`src/rtl/mac_acc_pkg.sv`:
```
// Shared types and size helpers for the nibble-serial MAC accumulator.
package mac_acc_pkg;

    typedef enum logic [2:0] {
        IDLE  = 3'd0,
        RECV  = 3'd1,
        DRAIN = 3'd2,
        SEND  = 3'd3,
        DONE  = 3'd4
    } state_t;

    typedef enum logic {
        MODE_ACC = 1'b0,
        MODE_MAC = 1'b1
    } mode_t;

    // Nibbles per operand.
    function automatic int nib_count(input int bit_width);
        return bit_width / 4;
    endfunction

    // Nibbles per streamed result.
    function automatic int out_nib_count(input int acc_width);
        return acc_width / 4;
    endfunction

endpackage

```
`src/rtl/acc_sat_adder.sv`:
```
// Guard-bit accumulator adder: extends the running sum, adds one term,
// flags results that do not fit in ACC_WIDTH and optionally clamps them.
module acc_sat_adder
#(
    parameter int ACC_WIDTH = 72,
    parameter int SIGNED    = 0,
    parameter int SATURATE  = 0
)
(
    input  logic [ACC_WIDTH-1:0] acc,
    input  logic [ACC_WIDTH:0]   term,
    output logic [ACC_WIDTH-1:0] sum,
    output logic                 ovf
);

    logic [ACC_WIDTH:0] acc_x;
    logic [ACC_WIDTH:0] sum_x;

    // Extend, add, detect overflow from the guard bit, then wrap or clamp.
    always_comb begin
        acc_x = (SIGNED != 0) ? {acc[ACC_WIDTH-1], acc} : {1'b0, acc};
        sum_x = acc_x + term;
        ovf   = (SIGNED != 0) ? (sum_x[ACC_WIDTH] != sum_x[ACC_WIDTH-1]) : sum_x[ACC_WIDTH];
        sum   = sum_x[ACC_WIDTH-1:0];
        if (ovf && (SATURATE != 0)) begin
            if (SIGNED == 0)
                sum = '1;
            else if (sum_x[ACC_WIDTH])
                sum = {1'b1, {(ACC_WIDTH-1){1'b0}}};
            else
                sum = {1'b0, {(ACC_WIDTH-1){1'b1}}};
        end
    end

endmodule

```
`src/rtl/serial_mac_accumulator.sv`:
```
// Nibble-serial accumulate / multiply-accumulate engine. Operands arrive
// LSB nibble first; each completed term is registered and added one cycle
// later, and the final sum is streamed back LSB nibble first.
module serial_mac_accumulator
    import mac_acc_pkg::*;
#(
    parameter int BIT_WIDTH = 32,
    parameter int ACC_WIDTH = 2*BIT_WIDTH+8,
    parameter int SIGNED    = 0,
    parameter int SATURATE  = 0
)
(
    input  logic       clk,
    input  logic       rst,
    input  logic       start,
    input  logic       mode,
    input  logic [3:0] data_in,
    output logic [3:0] data_out,
    output logic       data_out_valid,
    output logic       result_complete,
    output logic       overflow,
    output logic       ready
);

    localparam int NIB  = nib_count(BIT_WIDTH);
    localparam int ONIB = out_nib_count(ACC_WIDTH);
    localparam int MAXC = (2*NIB > ONIB) ? 2*NIB : ONIB;
    localparam int CW   = (MAXC > 2) ? $clog2(MAXC) : 1;
    localparam int XW   = (ACC_WIDTH+1 > 2*BIT_WIDTH+2) ? ACC_WIDTH+1 : 2*BIT_WIDTH+2;

    state_t                       state, state_nxt;
    mode_t                        mode_q, eff_mode;
    logic [CW-1:0]                cnt, cnt_nxt, last_idx;
    logic [BIT_WIDTH-1:0]         a_sr, b_sr, nib_a, nib_b, op_a;
    logic [ACC_WIDTH-1:0]         acc, sum;
    logic [ACC_WIDTH:0]           term_q;
    logic                         term_vld, ovf_q, ready_q, add_ovf;
    logic                         idle_like, begin_s, nib_en, last_nib, to_b;
    logic signed [BIT_WIDTH:0]    a_x, b_x;
    logic signed [2*BIT_WIDTH+1:0] prod;
    logic signed [XW-1:0]         term_x;

    // Nibble steering and term formation; the session's mode comes straight
    // from the port on the start cycle, from the latched copy afterwards.
    always_comb begin
        idle_like = (state == IDLE) || (state == DONE);
        begin_s   = idle_like && start;
        nib_en    = begin_s || (state == RECV);
        eff_mode  = idle_like ? mode_t'(mode) : mode_q;
        last_idx  = (eff_mode == MODE_MAC) ? CW'(2*NIB-1) : CW'(NIB-1);
        last_nib  = (cnt == last_idx);
        to_b      = (eff_mode == MODE_MAC) && (cnt >= CW'(NIB));
        nib_a     = BIT_WIDTH'({data_in, a_sr} >> 4);
        nib_b     = BIT_WIDTH'({data_in, b_sr} >> 4);
        op_a      = (eff_mode == MODE_MAC) ? a_sr : nib_a;
        a_x       = (SIGNED != 0) ? {op_a[BIT_WIDTH-1], op_a} : {1'b0, op_a};
        b_x       = (SIGNED != 0) ? {nib_b[BIT_WIDTH-1], nib_b} : {1'b0, nib_b};
        prod      = a_x * b_x;
        term_x    = (eff_mode == MODE_MAC) ? XW'(prod) : XW'(a_x);
    end

    acc_sat_adder #(
        .ACC_WIDTH (ACC_WIDTH),
        .SIGNED    (SIGNED),
        .SATURATE  (SATURATE)
    ) u_adder (
        .acc  (acc),
        .term (term_q),
        .sum  (sum),
        .ovf  (add_ovf)
    );

    // Next-state and shared nibble counter (term position in RECV, result
    // nibble index in SEND; it always returns to zero between phases).
    always_comb begin
        state_nxt = state;
        cnt_nxt   = cnt;
        case (state)
            IDLE, DONE: begin
                if (start) begin
                    state_nxt = RECV;
                    cnt_nxt   = last_nib ? '0 : CW'(1);
                end else begin
                    state_nxt = IDLE;
                end
            end
            RECV: begin
                cnt_nxt = last_nib ? '0 : cnt + 1'b1;
                if (last_nib && start)
                    state_nxt = DRAIN;
            end
            DRAIN: state_nxt = SEND;
            SEND: begin
                if (cnt == CW'(ONIB-1)) begin
                    state_nxt = DONE;
                    cnt_nxt   = '0;
                end else begin
                    cnt_nxt = cnt + 1'b1;
                end
            end
            default: begin
                state_nxt = IDLE;
                cnt_nxt   = '0;
            end
        endcase
    end

    // State, operand shift registers, term pipeline register and accumulator.
    always_ff @(posedge clk) begin
        if (rst) begin
            state    <= IDLE;
            mode_q   <= MODE_ACC;
            cnt      <= '0;
            a_sr     <= '0;
            b_sr     <= '0;
            acc      <= '0;
            term_q   <= '0;
            term_vld <= 1'b0;
            ovf_q    <= 1'b0;
            ready_q  <= 1'b0;
        end else begin
            state    <= state_nxt;
            cnt      <= cnt_nxt;
            ready_q  <= (state_nxt == IDLE) || (state_nxt == DONE);
            term_vld <= nib_en && last_nib;
            if (nib_en && last_nib)
                term_q <= (ACC_WIDTH+1)'(term_x);
            if (nib_en) begin
                if (to_b) b_sr <= nib_b;
                else      a_sr <= nib_a;
            end
            if (begin_s) begin
                mode_q <= eff_mode;
                acc    <= '0;
                ovf_q  <= 1'b0;
            end else if (term_vld) begin
                acc <= sum;
                if (add_ovf) ovf_q <= 1'b1;
            end
        end
    end

    // Result stream is a direct view of the settled accumulator.
    always_comb begin
        data_out_valid  = (state == SEND);
        result_complete = (state == DONE);
        data_out        = data_out_valid ? 4'(acc >> {cnt, 2'b00}) : 4'h0;
        overflow        = ovf_q;
        ready           = ready_q;
    end

endmodule

```
`config.mk`:
```
export PLATFORM = ihp-sg13g2
export DESIGN_NAME = serial_mac_accumulator
export DESIGN_NICKNAME = d
export VERILOG_FILES = /design/src/rtl/mac_acc_pkg.sv /design/src/rtl/acc_sat_adder.sv /design/src/rtl/serial_mac_accumulator.sv
export SDC_FILE = /design/constraint.sdc
export NUM_CORES = 2
export LEC_CHECK = 0
export BUFFER_PORTS_ARGS = -buffer_cell sg13g2_buf_2
export CORE_MARGIN = 24
export CORE_UTILIZATION = 40
export CTS_CLUSTER_DIAMETER = 30
export DETAILED_ROUTE_END_ITERATION = 8
export GPL_TIMING_DRIVEN = 0
export HOLD_SLACK_MARGIN = 0.06
export PLACE_DENSITY = 0.63
export SYNTH_ARGS = -nofsm -noshare
export SYNTH_HDL_FRONTEND = slang
export SYNTH_SLANG_ARGS = --single-unit
```
`constraint.sdc`:
```
create_clock -name clk -period 7.8 [get_ports clk]
set_input_delay 0 -clock clk [delete_from_list [all_inputs] [get_ports clk]]
set_output_delay 0 -clock clk [all_outputs]
set_load 0.02 [all_outputs]
```
==> results.py <==
metrics = {
    "drt": {
        "routed_wl_mm": 428,
        "via_per_inst": 6.76,
        "first_pass_iters": 6,
        "vias": 81900,
        "metal4_length_mm": 65.1,
        "first_iter_violations": 8647,
        "ant_nets": 0,
        "metal3_length_mm": 177,
        "wl_per_cell_um": 35.4,
        "wl_metal2_mm": 165,
        "post-route-drc-count": 0,
    },
    "worst_setup_path": {
        "start_kind": "flop",
        "cp.arrival_ns": 7.68,
        "r2r_slack_ns": 0.30,
        "reg2reg_to": "term_q[62]",
        "worstPathRequired_ns": 7.98,
        "r2r_start": "b_sr[13]",
        "slowest_stage": "buf_2",
        "reg2regPathDepth": 52,
        "endpoint_kind": "flop",
        "crit_path_max_incr_delay_ns": 0.28,
        "worst-setup-path-type": "reg -> reg",
        "worst_path_most_repeated_cell": "buf_2",
        "critPathMaxFanout": 8,
    },
    "worst_hold_path": {
        "hold_path_startpoint": "overflow",
        "min_to": "overflow",
        "hold_path_class": "reg -> reg",
        "min_path_cells": 2,
    },
    "timing": {
        "setup_viol": 0,
        "fmax_mhz": 133,
        "fin_crit_ns": 7.50,
        "finalCritPeriodShare": 0.961,
        "clock_skew_ns": 0.00883,
        "hold_viol_final": 0,
        "slew_headroom": 0.675,
        "worst_pin_slew_ns": 0.815,
        "drv_fanout": 2,
        "finalMaxSlewViolations": 0,
    },
    "clocking": {
        "h-tree-depth": 4,
        "cts_max_path_buffers": 3,
        "clk_latency_ns": 0.32,
        "cts_buffers": 89,
        "cts_tree": "done",
        "cts.sinks": 208,
        "cts-root-buf": "buf_16",
        "clkSlewWorstSetupHoldPaths_ns": 0.02,
    },
    "grt": {
        "grt_pass1_wl_mm": 586,
        "grt-ovfl-total": 0,
        "antenna_found_initial": 4,
        "grt_pass1_vias": 73500,
        "grt_max_degree": 17,
        "grt_util_all_layers": 0.148,
    },
    "place": {
        "dpl.cell_count": 11700,
        "gp_congestion": 0.702,
        "dpl.hpwl_mm": 362,
        "portBuffers": 9,
    },
    "layout": {
        "final_cell_mix": "nand2_1, buf_1, o21ai_1",
        "drive_gt1_frac": 0.0915,
        "final_common_cell": "nand2_1",
        "fin_cells": 12100,
        "final_nets": 12100,
        "seq_area_mm2": 0.0102,
        "nFillCells": 19400,
        "area_growth_syn_to_layout_pct": 10.6,
        "multiInputGateArea_mm2": 0.0937,
    },
    "synthesis": {
        "syn_avg_cell_area_um2": 10.8,
        "synthFlopType": "dfrbpq_1",
        "synth_area_leader_cell": "xnor2_1",
        "ys_ff_latch": 208,
        "synth_warnings": 1,
        "yosysSeqAreaShare": 0.0849,
        "synth_top_area_share": 0.160,
        "syn_inst": 11100,
        "synth.distinct_cells": 42,
        "syn_area_mm2": 0.120,
        "yosys-top-cells-area": "xnor2_1, o21ai_1, nand2_1",
    },
    "floorplan": {
        "rows": 144,
        "core_mm2": 0.298,
        "die_height_um": 596,
        "dieArea_mm2": 0.355,
        "taps": 0,
        "die_width_um": 596,
        "io_pins": 16,
        "initial_utilization": 0.403,
    },
    "job": {
        "maxCapViolations": 0,
    },
    "power_and_ir_drop": {
        "internal_power_w": 0.00348,
        "comb_power_share": 0.122,
        "total_power_w": 0.00445,
        "p_per_area_mw_per_mm2": 33.5,
        "power.share.clock": 0.551,
        "switching_share": 0.215,
        "seq_power_share": 0.327,
        "ir_worst_vdd_v": 0.00645,
        "switchingPower_w": 0.000956,
        "p_leak_nw": 10900,
    },
    "outcome": {
        "status": "complete, but fails checks",
        "violations": "fanout limit",
    },
}
per-layer routing:
metal,share of wire,track usage
Metal2,0.39,0.302
Metal3,0.41,0.234
Metal4,0.15,0.0454
Metal5,0.050,0.0181
layout make-up:
cell class,instances,area share
Timing Repair Buffer,645,0.0470
Inverter,163,0.00669
Sequential cell,208,0.0767
Antenna cell,4,0.000164
Multi-Input combinational cell,9023,0.705
Buffer,1720,0.117
Tie cell,208,0.0114
Clock inverter,45,0.00213
Clock buffer,99,0.0335
through the flow:
step,instance area [um2],worst slack (ns),hold WS [ns],TNS (ns),util
after floorplan,122000,2.19,0.166,0,-
after global placement,122000,-0.163,0.223,-0.370,0.408
after detailed placement,124000,-1.43,0.224,-20.54,0.418
after CTS,130000,0.00134,0.266,0,0.437
after global routing,133000,-0.0473,0.294,-0.132,0.446
final,133000,0.301,0.291,0,0.446
how the worst max path moves through the flow:
stage | start | end | slack (ns) | cells past startpoint
2_1_floorplan | state[0] | term_q[61] | 2.19 | 50
3_3_place_gp | b_sr[9] | term_q[61] | -0.16 | 44
3_5_place_dp | state[0] | term_q[63] | -1.43 | 53
4_1_cts | mode_q | term_q[61] | 0.001 | 56
5_1_grt | state[0] | term_q[61] | -0.05 | 59
6_report | b_sr[13] | term_q[62] | 0.30 | 52
what timing repair did:
item | in CTS | in global routing
pin swaps | 56 | 171
endpoints found under the setup margin | 32 | 17
gates resized for setup | 143 | 243
hold buffers | 2 | 0
endpoints found under the hold margin | 7 | 0
setup buffers | 71 | 174
Yosys cell counts, types with 46 or more instances:
cell	n
nor2b_1	85
nor2_1	730
a21o_1	398
inv_1	163
buf_1	1173
buf_2	336
or2_1	238
xnor2_1	1323
dfrbpq_1	208
buf_8	71
nand2b_1	213
or3_1	119
and2_1	208
a22oi_1	252
a21oi_1	879
nand2_1	1596
buf_4	145
a21oi_2	50
and3_1	59
o21ai_1	1337
mux2_1	52
nand3_1	237
nor4_1	46
xor2_1	546
and4_1	92
nand4_1	190
nor3_1	156
a221oi_1	124
worst max-delay path, delay by kind of cell, from the launching register on:
kind	cells	cell delay, ns
simple gates	10	1.06
buf+inv	18	2.76
xor+xnor	10	1.53
flops	1	0.17
compound gates	14	1.78
cells by family (layout without fill, tap and decap cells):
kind of cell | count (synthesis) | after routing | synth area share
AOI/OAI and AO/OA | 3043 | 3043 | 0.254
xor gates and xnor gates | 1869 | 1869 | 0.226
buffers and inverters | 1892 | 2672 | 0.137
DFF | 208 | 208 | 0.0849
muxes | 66 | 66 | 0.0123
other | 1 | 212 | 0.0000604
and+or+nand+nor | 4045 | 4045 | 0.287
power by group through the flow:
stage	Clock [W]	Combinational, W	Sequential, W
floorplan	0	0.000339	0.00146
global placement	0	0.000466	0.00146
detailed placement	0	0.000509	0.00146
CTS	0.00244	0.000515	0.00146
global route	0.00251	0.000573	0.00145
finish	0.00245	0.000542	0.00146
sequential cells by signal, summed over array words and instances (netlist names):
| name | count |
|---|---|
| acc | 72 |
| term_q | 64 |
| a_sr | 32 |
| b_sr | 28 |
| cnt | 5 |
| state | 3 |
| mode_q | 1 |
| overflow | 1 |
| ready | 1 |
| term_vld | 1 |
No activity file was read; power rests on OpenSTA's default activity.
